### config.mk
export PLATFORM = ihp-sg13g2
export DESIGN_NAME = a5_keystream_sequencer_flat
export DESIGN_NICKNAME = d
export VERILOG_FILES = /design/src/rtl/a5_keystream_sequencer_if.sv /design/src/rtl/a5_keystream_sequencer.sv /design/src/flat_wrapper.sv
export SDC_FILE = /design/constraint.sdc
export NUM_CORES = 1
export LEC_CHECK = 0
export ABC_AREA = 0
export BUFFER_PORTS_ARGS = -buffer_cell sg13g2_buf_2
export CAP_MARGIN = 5
export CORE_ASPECT_RATIO = 0.7
export CORE_MARGIN = 20
export CORE_UTILIZATION = 40
export CTS_CLUSTER_DIAMETER = 100
export DETAILED_ROUTE_END_ITERATION = 6
export PLACE_DENSITY = 0.68
export SETUP_SLACK_MARGIN = 0.3
export SLEW_MARGIN = 20
export SYNTH_ARGS = -nofsm -noshare
export SYNTH_HDL_FRONTEND = slang
export SYNTH_SLANG_ARGS = --single-unit
### constraint.sdc
create_clock -name clk -period 2.51 [get_ports clk]
set_input_delay 0.251 -clock clk [delete_from_list [all_inputs] [get_ports clk]]
set_output_delay 0.251 -clock clk [all_outputs]
set_load 0.02 [all_outputs]
### src/rtl/a5_keystream_sequencer_if.sv
// Keystream word stream (valid/ready) between the A5/1 sequencer and its consumer.
// Optional macro A5_SEQ_DUAL_BURST_EN adds out_dir (0 = downlink, 1 = uplink).
interface a5_keystream_sequencer_if #(
  parameter int WORD_W = 8
);
  logic [WORD_W-1:0] out_data;
  logic [3:0]        out_nbits;
  logic              out_last;
  logic              out_valid;
  logic              out_ready;
`ifdef A5_SEQ_DUAL_BURST_EN
  logic              out_dir;
`endif

  modport master (
    output out_data, out_nbits, out_last, out_valid,
`ifdef A5_SEQ_DUAL_BURST_EN
    output out_dir,
`endif
    input  out_ready
  );

  modport slave (
    input  out_data, out_nbits, out_last, out_valid,
`ifdef A5_SEQ_DUAL_BURST_EN
    input  out_dir,
`endif
    output out_ready
  );
endinterface

### src/rtl/a5_keystream_sequencer.sv
// A5/1 keystream sequencer: load, inject key/frame, mix, then pack keystream bits into words.
// Optional macro A5_SEQ_DUAL_BURST_EN splits the keystream into two bursts tagged by out_dir.
module a5_keystream_sequencer #(
  parameter int INJECT_CYCLES  = 86,
  parameter int MIX_CYCLES     = 101,
  parameter int KEYSTREAM_BITS = 228,
  parameter int WORD_W         = 8
) (
  input  logic        clk,
  input  logic        reset,
  input  logic        start,
  input  logic        abort,
  input  logic [63:0] key,
  input  logic [21:0] frame,
  output logic        busy,
  output logic        done,
  output logic        gen_load,
  output logic        gen_clk_en,
  output logic [63:0] gen_key,
  output logic [21:0] gen_frame,
  input  logic        gen_d,
  a5_keystream_sequencer_if.master out_if
);

  localparam int PHASE_MAX = (INJECT_CYCLES > MIX_CYCLES) ? INJECT_CYCLES : MIX_CYCLES;
  localparam int PHASE_W   = $clog2(PHASE_MAX);
  localparam int CNT_W     = $clog2(KEYSTREAM_BITS + 1);
  localparam int IDX_W     = $clog2(WORD_W);
`ifdef A5_SEQ_DUAL_BURST_EN
  localparam int BURST_BITS = KEYSTREAM_BITS / 2;
`endif

  typedef enum logic [2:0] {
    S_IDLE, S_LOAD, S_INJECT, S_MIX, S_RUN, S_DONE
  } state_t;

  state_t              r_state;
  state_t              w_next_state;
  logic [PHASE_W-1:0]  r_phase;
  logic [63:0]         r_key;
  logic [21:0]         r_frame;
  logic [WORD_W-1:0]   r_collect;
  logic [IDX_W-1:0]    r_bit_idx;
  logic [CNT_W-1:0]    r_bit_cnt;
  logic [WORD_W-1:0]   r_out_data;
  logic [3:0]          r_out_nbits;
  logic                r_out_last;
  logic                r_out_valid;

  logic w_start_ok;
  logic w_abort;
  logic w_capture;
  logic w_burst_end;
  logic w_word_end;
  logic w_handshake;
  logic w_final;

  assign w_start_ok  = (r_state == S_IDLE) && start && !abort;
  assign w_abort     = abort && (r_state != S_IDLE);
  // The generator only steps while no word is waiting, so a stalled consumer loses no bits.
  assign w_capture   = (r_state == S_RUN) && !r_out_valid &&
                       (r_bit_cnt < CNT_W'(KEYSTREAM_BITS));
`ifdef A5_SEQ_DUAL_BURST_EN
  assign w_burst_end = (r_bit_cnt == CNT_W'(BURST_BITS - 1)) ||
                       (r_bit_cnt == CNT_W'(KEYSTREAM_BITS - 1));
`else
  assign w_burst_end = (r_bit_cnt == CNT_W'(KEYSTREAM_BITS - 1));
`endif
  assign w_word_end  = w_capture && ((r_bit_idx == IDX_W'(WORD_W - 1)) || w_burst_end);
  assign w_handshake = r_out_valid && out_if.out_ready;
  assign w_final     = w_handshake && r_out_last && (r_bit_cnt == CNT_W'(KEYSTREAM_BITS));

  // NOTE: sequential state uses non-blocking assignments so every register samples pre-edge values.
  always_ff @(posedge clk or posedge reset) begin
    if (reset) r_state <= S_IDLE;
    else       r_state <= w_next_state;
  end

  // NOTE: combinational blocks assign a default first so no path can infer a latch.
  always_comb begin
    w_next_state = r_state;
    if (w_abort) begin
      w_next_state = S_IDLE;
    end else begin
      case (r_state)
        S_IDLE:   if (w_start_ok) w_next_state = S_LOAD;
        S_LOAD:   w_next_state = S_INJECT;
        S_INJECT: if (r_phase == PHASE_W'(INJECT_CYCLES - 1)) w_next_state = S_MIX;
        S_MIX:    if (r_phase == PHASE_W'(MIX_CYCLES - 1)) w_next_state = S_RUN;
        S_RUN:    if (w_final) w_next_state = S_DONE;
        S_DONE:   w_next_state = S_IDLE;
        default:  w_next_state = S_IDLE;
      endcase
    end
  end

  always_comb begin
    busy       = 1'b0;
    done       = 1'b0;
    gen_load   = 1'b0;
    gen_clk_en = 1'b0;
    case (r_state)
      S_LOAD:   begin busy = 1'b1; gen_load = 1'b1; end
      S_INJECT: begin busy = 1'b1; gen_clk_en = 1'b1; end
      S_MIX:    begin busy = 1'b1; gen_clk_en = 1'b1; end
      S_RUN:    begin busy = 1'b1; gen_clk_en = w_capture; end
      S_DONE:   done = 1'b1;
      default:  ;
    endcase
  end

  // Phase counter restarts on every state change and paces INJECT and MIX.
  always_ff @(posedge clk or posedge reset) begin
    if (reset)                         r_phase <= '0;
    else if (r_state != w_next_state)  r_phase <= '0;
    else if (r_state == S_INJECT || r_state == S_MIX)
                                       r_phase <= r_phase + 1'b1;
  end

  // NOTE: every register here is plain flop state with a defined reset value; there is no memory array.
  always_ff @(posedge clk or posedge reset) begin
    if (reset) begin
      r_key   <= '0;
      r_frame <= '0;
    end else if (w_start_ok) begin
      r_key   <= key;
      r_frame <= frame;
    end
  end

`ifdef A5_SEQ_DUAL_BURST_EN
  logic r_out_dir;
`endif

  always_ff @(posedge clk or posedge reset) begin
    if (reset) begin
      r_collect   <= '0;
      r_bit_idx   <= '0;
      r_bit_cnt   <= '0;
      r_out_data  <= '0;
      r_out_nbits <= '0;
      r_out_last  <= 1'b0;
      r_out_valid <= 1'b0;
`ifdef A5_SEQ_DUAL_BURST_EN
      r_out_dir   <= 1'b0;
`endif
    end else if (w_abort || r_state != S_RUN) begin
      r_collect   <= '0;
      r_bit_idx   <= '0;
      r_bit_cnt   <= '0;
      r_out_last  <= 1'b0;
      r_out_valid <= 1'b0;
    end else begin
      if (w_handshake) begin
        r_out_valid <= 1'b0;
        r_out_last  <= 1'b0;
      end
      if (w_capture) begin
        r_bit_cnt <= r_bit_cnt + 1'b1;
        if (w_word_end) begin
          r_out_data  <= r_collect | (WORD_W'(gen_d) << r_bit_idx);
          r_out_nbits <= 4'(r_bit_idx) + 4'd1;
          r_out_last  <= w_burst_end;
          r_out_valid <= 1'b1;
`ifdef A5_SEQ_DUAL_BURST_EN
          r_out_dir   <= (r_bit_cnt >= CNT_W'(BURST_BITS));
`endif
          r_collect   <= '0;
          r_bit_idx   <= '0;
        end else begin
          r_collect[r_bit_idx] <= gen_d;
          r_bit_idx            <= r_bit_idx + 1'b1;
        end
      end
    end
  end

  assign gen_key          = r_key;
  assign gen_frame        = r_frame;
  assign out_if.out_data  = r_out_data;
  assign out_if.out_nbits = r_out_nbits;
  assign out_if.out_last  = r_out_last;
  assign out_if.out_valid = r_out_valid;
`ifdef A5_SEQ_DUAL_BURST_EN
  assign out_if.out_dir   = r_out_dir;
`endif

endmodule

### src/flat_wrapper.sv
// flat-port wrapper written by rule: the top's interface ports become plain ports
module a5_keystream_sequencer_flat 
#(
  parameter int INJECT_CYCLES  = 86,
  parameter int MIX_CYCLES     = 101,
  parameter int KEYSTREAM_BITS = 228,
  parameter int WORD_W         = 8
)
  (clk, reset, start, abort, key, frame, busy, done, gen_load, gen_clk_en, gen_key, gen_frame, gen_d, out_if_out_data, out_if_out_nbits, out_if_out_last, out_if_out_valid, out_if_out_ready);
  a5_keystream_sequencer_if #(.WORD_W(WORD_W)) out_if_i ();
  input  logic clk;
  input  logic reset;
  input  logic start;
  input  logic abort;
  input  logic [63:0] key;
  input  logic [21:0] frame;
  output logic busy;
  output logic done;
  output logic gen_load;
  output logic gen_clk_en;
  output logic [63:0] gen_key;
  output logic [21:0] gen_frame;
  input  logic gen_d;
  output wire logic [$bits(out_if_i.out_data)-1:0] out_if_out_data;
  output wire logic [$bits(out_if_i.out_nbits)-1:0] out_if_out_nbits;
  output wire logic [$bits(out_if_i.out_last)-1:0] out_if_out_last;
  output wire logic [$bits(out_if_i.out_valid)-1:0] out_if_out_valid;
  input wire logic [$bits(out_if_i.out_ready)-1:0] out_if_out_ready;
  assign out_if_out_data = out_if_i.out_data;
  assign out_if_out_nbits = out_if_i.out_nbits;
  assign out_if_out_last = out_if_i.out_last;
  assign out_if_out_valid = out_if_i.out_valid;
  assign out_if_i.out_ready = out_if_out_ready;
  a5_keystream_sequencer #(.INJECT_CYCLES(INJECT_CYCLES), .MIX_CYCLES(MIX_CYCLES), .KEYSTREAM_BITS(KEYSTREAM_BITS), .WORD_W(WORD_W)) u_core (.clk(clk), .reset(reset), .start(start), .abort(abort), .key(key), .frame(frame), .busy(busy), .done(done), .gen_load(gen_load), .gen_clk_en(gen_clk_en), .gen_key(gen_key), .gen_frame(gen_frame), .gen_d(gen_d), .out_if(out_if_i));
endmodule
==> flow_summary_export.csv, run 1 <==
group,metric,value,unit
detailed_routing,routed-via-count,4099,
clock_network,clock_latency_at_the_later_pin_of_the_worst_skew_pair,0.37,ns
worst_setup_path,timing.critical_path.fanout_max,8,
finish,num-nets-final,792,
floorplan,coreArea,24500,um^2
worst_setup_path,timing_worst_setup_path_type,"reg -> reg",
sta,slew-limit-headroom,84.4,%
yosys,synthesis.nets,527,
place,portBuffers,195,
detailed_routing,routedWlPerCell,31.6,um
detailed_routing,drc,0,
hold_path,hp-class,"in -> reg",
floorplan,fp.dieH,174,um
sta,timing.fmax,583,MHz
worst_setup_path,timing.critical_path.to_type,"flip-flop",
yosys,synth_cell_types,35,
global_route,global_route.overflow_total,0,
global_route,grt_first_pass_wirelength,33500,um
clock_network,clk_pin_slew,0.03,ns
sta,setup_tns,0,ns
place,dp.cells,649,
sta,grt_setup_unrepaired,"false",
yosys,top_flip_flop_cell_by_instance_count_after_synthesis,"sg13g2_dfrbpq_1",
sta,hold-worst-slack,0.0769,ns
floorplan,die_outline_area,40100,um^2
yosys,yosysWarnings,1,
sta,finalMaxSlewViolations,0,
finish,post_layout_nonfiller_instances,699,
clock_network,post_cts_gate_resize_count,0,
global_route,first_global_vias,4521,
yosys,ys_seq_elements,129,
clock_network,cts_post_setup_buffers_inserted,0,
clock_network,cts_buffer_depth,3,
sta,final-setup-viol-count,0,
floorplan,die_w,231,um
detailed_routing,finalWirelength,22100,um
yosys,postSynthCellCount,435,
detailed_routing,detailedRoute.firstPassIterationCount,4,
global_route,gr-usage-all-layers,7.29,%
place,dpl-instance-area,12000,um^2
sta,fin_crit,1.71,ns
global_route,grt_start_max_net_pins,17,
clock_network,cts-root-buf,"sg13g2_buf_8",
global_route,antenna_violations_before_repair,0,
sta,worst_slew_pin_slew,0.390,ns
power,vdd_ir_drop_max,13400,uV
run,drv.max_cap_violation_count,0,
yosys,synth_area_per_cell,23.5,um^2
floorplan,io-pin-count,196,
power,power_density,503,nW/um^2
clock_network,cts_hold_buffers,0,
clock_network,cts_tree,"done",
sta,fraction_of_the_cycle_the_final_worst_path_needs,68.3,%
clock_network,cts_num_sinks,129,
worst_setup_path,timing.critical_path.required,2.75,ns
detailed_routing,first_iter_violations,162,
power,leakage,0.806,uW
finish,stdcell_area,13500,um^2
clock_network,cts_inserted_buffers,49,
floorplan,initial_utilization,41.7,%
detailed_routing,drtAntennaViolNets,0,
sta,finClkSkew,0.00726,ns
finish,layout-drive-gt1-share,36.5,%
worst_setup_path,cp-start-kind,"flip-flop",
place,dp_hpwl,17700,um
run_status,outcome,"finished with violations",
finish,layout-area-overhead-vs-synth,32.3,%
place,gp_congestion,0.607,
worst_setup_path,worst_ep_arrival_time,1.96,ns
sta,finalHoldViolCount,0,
run_status,violations,"fanout limit",
floorplan,floorplan.rows,34,
finish,antenna_cells_inserted,0,
floorplan,floorplan.tapcells,0,
clock_network,cts_h_tree_lvls,5,
sta,max_fanout_violation_count,1,
yosys,ys_seq_area_share,61.9,%
yosys,synth_area,10200,um^2
detailed_routing,vias_per_cell,5.86,
cells by family after synthesis:
kind of cell | count (synthesis) | synth area share [%]
multiplexers | 98 | 17.4
XOR/XNOR | 14 | 1.99
AND/OR/NAND/NOR | 109 | 10.2
buffers and inverters | 41 | 3.91
AO/OA/AOI/OAI | 44 | 4.53
flip-flops | 129 | 61.9
worst paths after layout:
| check | start | endpoint | slack [ns] | depth (start not counted) |
|---|---|---|---|---|
| max in group asynchronous | reset | u_core.gen_key[24]$_DFFE_PP0P_ | 1.59 | 5 |
| worst min-delay path | key[39] | u_core.gen_key[39]$_DFFE_PP0P_ | 0.08 | 2 |
| min in group asynchronous | reset | u_core.out_if.out_nbits[0]$_DFFE_PP0P_ | 0.13 | 2 |
| worst min register to register | u_core.r_collect[7]$_DFFE_PP0P_ | u_core.r_collect[7]$_DFFE_PP0P_ | 0.28 | 1 |
| worst max-delay path | u_core.r_state[0]$_DFF_PP0_ | u_core.out_if.out_data[6]$_DFFE_PP0P_ | 0.80 | 6 |
| worst max register to register | u_core.r_state[0]$_DFF_PP0_ | u_core.out_if.out_data[6]$_DFFE_PP0P_ | 0.80 | 6 |
synth_stat cells (3+ instances only):
cell type        instances  share of area, %
sg13g2_nand2b_1          4              0.36
sg13g2_nand3b_1          5              0.62
sg13g2_xnor2_1          13               1.8
sg13g2_nor2_1           17               1.2
sg13g2_nand4_1           3              0.32
sg13g2_nand3_1           8              0.71
sg13g2_a21o_1           15               1.9
sg13g2_nand2_1          15               1.1
sg13g2_nor2_2            4              0.43
sg13g2_a21oi_1          12               1.1
sg13g2_dfrbpq_1        129                62
sg13g2_nor2b_1           4              0.36
sg13g2_buf_2            10              0.89
sg13g2_nor3_1           11              0.98
sg13g2_inv_1            13              0.69
sg13g2_or2_1             7              0.62
sg13g2_buf_4             5              0.71
sg13g2_buf_1            10              0.71
sg13g2_nor4_1            3              0.32
sg13g2_o21ai_1          14               1.2
sg13g2_mux2_1           98                17
sg13g2_and2_1           17               1.5
cells in the final DEF (no fill, tap or decap):
cell type / n
sg13g2_a21o_1: 15
sg13g2_a21oi_1: 12
sg13g2_a221oi_1: 1
sg13g2_a22oi_1: 2
sg13g2_and2_1: 17
sg13g2_and3_1: 1
sg13g2_and4_2: 1
sg13g2_buf_1: 47
sg13g2_buf_16: 16
sg13g2_buf_2: 195
sg13g2_buf_8: 33
sg13g2_dfrbpq_1: 129
sg13g2_inv_1: 13
sg13g2_inv_2: 1
sg13g2_mux2_1: 98
sg13g2_nand2_1: 15
sg13g2_nand2b_1: 4
sg13g2_nand2b_2: 1
sg13g2_nand3_1: 8
sg13g2_nand3b_1: 5
sg13g2_nand4_1: 3
sg13g2_nor2_1: 17
sg13g2_nor2_2: 4
sg13g2_nor2b_1: 4
sg13g2_nor3_1: 11
sg13g2_nor3_2: 1
sg13g2_nor4_1: 3
sg13g2_nor4_2: 2
sg13g2_o21ai_1: 14
sg13g2_or2_1: 7
sg13g2_or3_1: 2
sg13g2_or4_1: 2
sg13g2_or4_2: 1
sg13g2_xnor2_1: 13
sg13g2_xor2_1: 1
flip-flops by register name, indices dropped and copies added, names as in the netlist:
register / count
u_core.gen_key: 64
u_core.gen_frame: 22
u_core.out_if.out_data: 8
u_core.r_bit_cnt: 8
u_core.r_collect: 8
u_core.r_phase: 7
u_core.out_if.out_nbits: 4
u_core.r_bit_idx: 3
u_core.r_state: 3
u_core.out_if.out_last: 1
u_core.out_if.out_valid: 1
critical path, cell delays in order, from the launching register on:
cell and delay, ns:
sg13g2_dfrbpq_1 0.20, sg13g2_nor2_2 0.12, sg13g2_nand3b_1 0.31, sg13g2_nor2_2 0.21, sg13g2_nand3_1 0.34, sg13g2_buf_1 0.25
sg13g2_mux2_1 0.17
where the power goes:
part | switching, uW | total, uW | internal (uW)
combinational | 436 | 840 | 404
sequential | 115 | 3320 | 3210
clock | 738 | 2620 | 1890
routing by layer:
| metal | global-route usage, % | up-vias | wire length (um) |
|---|---|---|---|
| Metal5 | 0 | - | 15 |
| Metal4 | 0 | 3 | 64 |
| Metal3 | 11.9 | 19 | 10000 |
| Metal2 | 17.9 | 1925 | 12000 |
| Metal1 | - | 2152 | - |
stage by stage:
stage               power, uW  util, %  setup slack [ns]
floorplan                3780        -             0.922
CTS                      6830     55.1             0.779
global placement         4170     48.9             0.888
finish                   6780     55.1             0.795
detailed placement       4190     48.9             0.779
global route             7000     55.1             0.625
final cells by class:
| type | count | area, um^2 |
|---|---|---|
| inverter | 13 | 72.6 |
| timing repair buffer | 242 | 2110 |
| clock buffer | 49 | 1500 |
| fill | 1239 | 11000 |
| sequential | 129 | 6320 |
| clock inverter | 1 | 5.44 |
| multi-input combinational | 265 | 3490 |
Power figures use the tool's default switching activity.
==> inputs of run 2 (changes only) <==
clock period = 1.4 ns   (was 2.51 ns; I/O delays follow)
==> run 2 against run 1 <==
The run still ends with fanout limit unresolved. Worst hold slack improved by 0.049 ns. Non-clock buffer count rose by 142. Final cell count is 20% higher. Final area rose by 19%. First-iteration DRC count rose by 57%. Sequential power grew 80%. Setup slack got worse by 0.64 ns. Via count grew 18%. Critical path depth up 2. Sequential cell count is the same. Core utilization increased by 11 points. Die area unchanged. Critical path type unchanged. Critical endpoint is now u_core.r_collect[5]$_DFFE_PP0P_. Largest power group unchanged. Highest routed layer is now Metal4.
==> flow_summary_export.csv, run 2 (synthesis results as in run 1) <==
group,metric,value,unit
power,power.total,12600,uW
floorplan,fp.dieH,174,um
finish,layout.filler_cells,1034,
floorplan,die_w,231,um
sta,setup_tns,0,ns
sta,slew-limit-headroom,90.4,%
run_status,violations,"fanout limit",
worst_setup_path,cp-start-kind,"flip-flop",
clock_network,cts_num_sinks,129,
clock_network,clk_pin_slew,0.02,ns
finish,num-nets-final,934,
worst_setup_path,reg2reg_slack,0.16,ns
worst_setup_path,r2r-start,"u_core.r_bit_cnt[2]$_DFFE_PP0P_",
detailed_routing,routed-via-count,4832,
detailed_routing,vias_per_cell,5.75,
worst_setup_path,crit_path_max_incr_delay,0.22,ns
floorplan,floorplan.tapcells,0,
worst_setup_path,worst_path_max_delay_cell,"sg13g2_dfrbpq_2",
sta,final-setup-viol-count,0,
global_route,gr-usage-all-layers,8.17,%
run_status,outcome,"finished with violations",
hold_path,hp-class,"in -> async",
global_route,grt_start_max_net_pins,17,
finish,largest_register_ffs,64,
finish,antenna_cells_inserted,0,
place,gp_congestion,0.590,
detailed_routing,drc,0,
sta,max_fanout_violation_count,1,
finish,layout-area-overhead-vs-synth,57.6,%
clock_network,cts_buffer_depth,3,
worst_setup_path,cp_cell_sequence,"nor3_2 > nor2_2 > buf_2 > nor2_2 > buf_1 > buf_2 > and4_2 > a21o_1",
clock_network,clock_latency_at_the_later_pin_of_the_worst_skew_pair,0.36,ns
place,dpl-instance-area,12100,um^2
finish,mostFrequentLayoutCell,"sg13g2_buf_2",
worst_setup_path,crit-reg2reg-capture,"u_core.r_collect[5]$_DFFE_PP0P_",
clock_network,cts_inserted_buffers,49,
floorplan,initial_utilization,41.7,%
detailed_routing,drtAntennaViolNets,0,
sta,fraction_of_the_cycle_the_final_worst_path_needs,88.8,%
clock_network,cts-root-buf,"sg13g2_buf_8",
detailed_routing,detailedRoute.firstPassIterationCount,5,
worst_setup_path,worst_ep_arrival_time,1.49,ns
clock_network,cts_h_tree_lvls,5,
global_route,grt_first_pass_wirelength,37700,um
clock_network,cts_tree,"done",
sta,finalHoldViolCount,0,
finish,layout-drive-gt1-share,37.7,%
sta,worst_slew_pin_slew,0.241,ns
place,dp.cells,658,
power,power_density,782,nW/um^2
worst_setup_path,timing.critical_path.required,1.64,ns
floorplan,die_outline_area,40100,um^2
global_route,first_global_vias,5245,
sta,finClkSkew,0.00465,ns
place,dp_hpwl,17300,um
place,portBuffers,195,
worst_setup_path,timing_worst_setup_path_type,"reg -> reg",
sta,fin_crit,1.24,ns
worst_setup_path,timing.critical_path.to_type,"flip-flop",
global_route,antenna_violations_before_repair,0,
run,drv.max_cap_violation_count,0,
floorplan,floorplan.rows,34,
detailed_routing,finalWirelength,25900,um
finish,final_cell_mix,"sg13g2_buf_2 (207), sg13g2_dfrbpq_1 (122), sg13g2_mux2_1 (98), sg13g2_dlygate4sd3_1 (88), sg13g2_buf_1 (59)",
power,leakage,0.711,uW
sta,timing.fmax,804,MHz
detailed_routing,first_iter_violations,254,
sta,finalMaxSlewViolations,0,
global_route,global_route.overflow_total,0,
power,vdd_ir_drop_max,11000,uV
detailed_routing,routedWlPerCell,30.8,um
worst_setup_path,cp.buffers_inverters,3,
sta,grt_setup_unrepaired,"true",
floorplan,io-pin-count,196,
finish,stdcell_area,16100,um^2
floorplan,coreArea,24500,um^2
worst_setup_path,worstRegToRegCells,8,
worst_setup_path,timing.critical_path.fanout_max,6,
worst_setup_path,path_delay_family,"simple AND/OR/NAND/NOR gates",
finish,post_layout_nonfiller_instances,841,
-- run 2: cell types whose count changed in the layout (fill, tap and decap cells not counted), moves of 7 or more --
cell	previous run	this run
sg13g2_dlygate4sd3_1	0	88
sg13g2_dfrbpq_2	0	7
sg13g2_buf_1	47	59
sg13g2_buf_8	33	40
sg13g2_dfrbpq_1	129	122
sg13g2_buf_4	0	11
sg13g2_buf_16	16	28
sg13g2_buf_2	195	207
-- run 2: power by group --
part / total, uW / switching (uW) / internal [uW]
sequential: 5970 / 215 / 5750
combinational: 1850 / 861 / 987
clock: 4760 / 1380 / 3380
-- run 2: final cells by class --
| class | count | area, um^2 | share of cell area [%] |
|---|---|---|---|
| Clock inverter | 1 | 5.44 | 0.0339 |
| Clock buffer | 49 | 1500 | 9.35 |
| Multi-Input combinational cell | 265 | 3550 | 22.1 |
| Timing Repair Buffer | 384 | 4610 | 28.7 |
| Sequential cell | 129 | 6330 | 39.4 |
| Inverter | 13 | 76.2 | 0.474 |
-- run 2: stage by stage --
step / hold slack, ns / setup slack (ns) / utilization (%)
after floorplan: 0.253 / 0.219 / -
after detailed placement: 0.282 / 0.0251 / 49.4
after global routing: 0.108 / 0.0739 / 65.7
final: 0.126 / 0.156 / 65.7
after CTS: 0.113 / 0.186 / 62.8
after global placement: 0.287 / 0.152 / 49.4
-- run 2: worst min-delay path, delay by kind of cell --
kind,cells,cell delay [ns]
buffers and inverters,3,0.24
-- run 2: how the worst max path moves through the flow --
| stage | start | endpoint | slack [ns] | depth (start not counted) |
|---|---|---|---|---|
| after floorplan | u_core.r_state[1]$_DFF_PP0_ | u_core.out_if.out_data[0]$_DFFE_PP0P_ | 0.22 | 10 |
| after CTS | u_core.r_bit_cnt[7]$_DFFE_PP0P_ | gen_clk_en | 0.19 | 6 |
| after detailed placement | u_core.r_state[1]$_DFF_PP0_ | u_core.r_phase[4]$_DFFE_PP0P_ | 0.03 | 6 |
| after global placement | u_core.r_state[1]$_DFF_PP0_ | u_core.r_phase[6]$_DFFE_PP0P_ | 0.15 | 6 |
| final | u_core.r_bit_cnt[2]$_DFFE_PP0P_ | u_core.r_collect[5]$_DFFE_PP0P_ | 0.16 | 8 |
| after global routing | u_core.r_bit_cnt[2]$_DFFE_PP0P_ | u_core.r_collect[2]$_DFFE_PP0P_ | 0.07 | 8 |
-- run 2: per-layer routing --
metal   part of all wire, %  routed length (um)  up-vias  global-route usage (%)
Metal2                   55               14200     2279                    20.6
Metal5                    0                   0        -                       0
Metal1                    -                   -     2428                       -
Metal4                  3.3                 860        0                   0.425
Metal3                   42               10800      125                    12.6
-- run 2: repair_timing --
item,CTS,global route
setup buffers,25,20
pin swaps,16,21
endpoints found under the setup margin,126,127
endpoints found under the hold margin,89,0
hold buffers,88,0
gates resized for setup,42,55
cloned,0,0
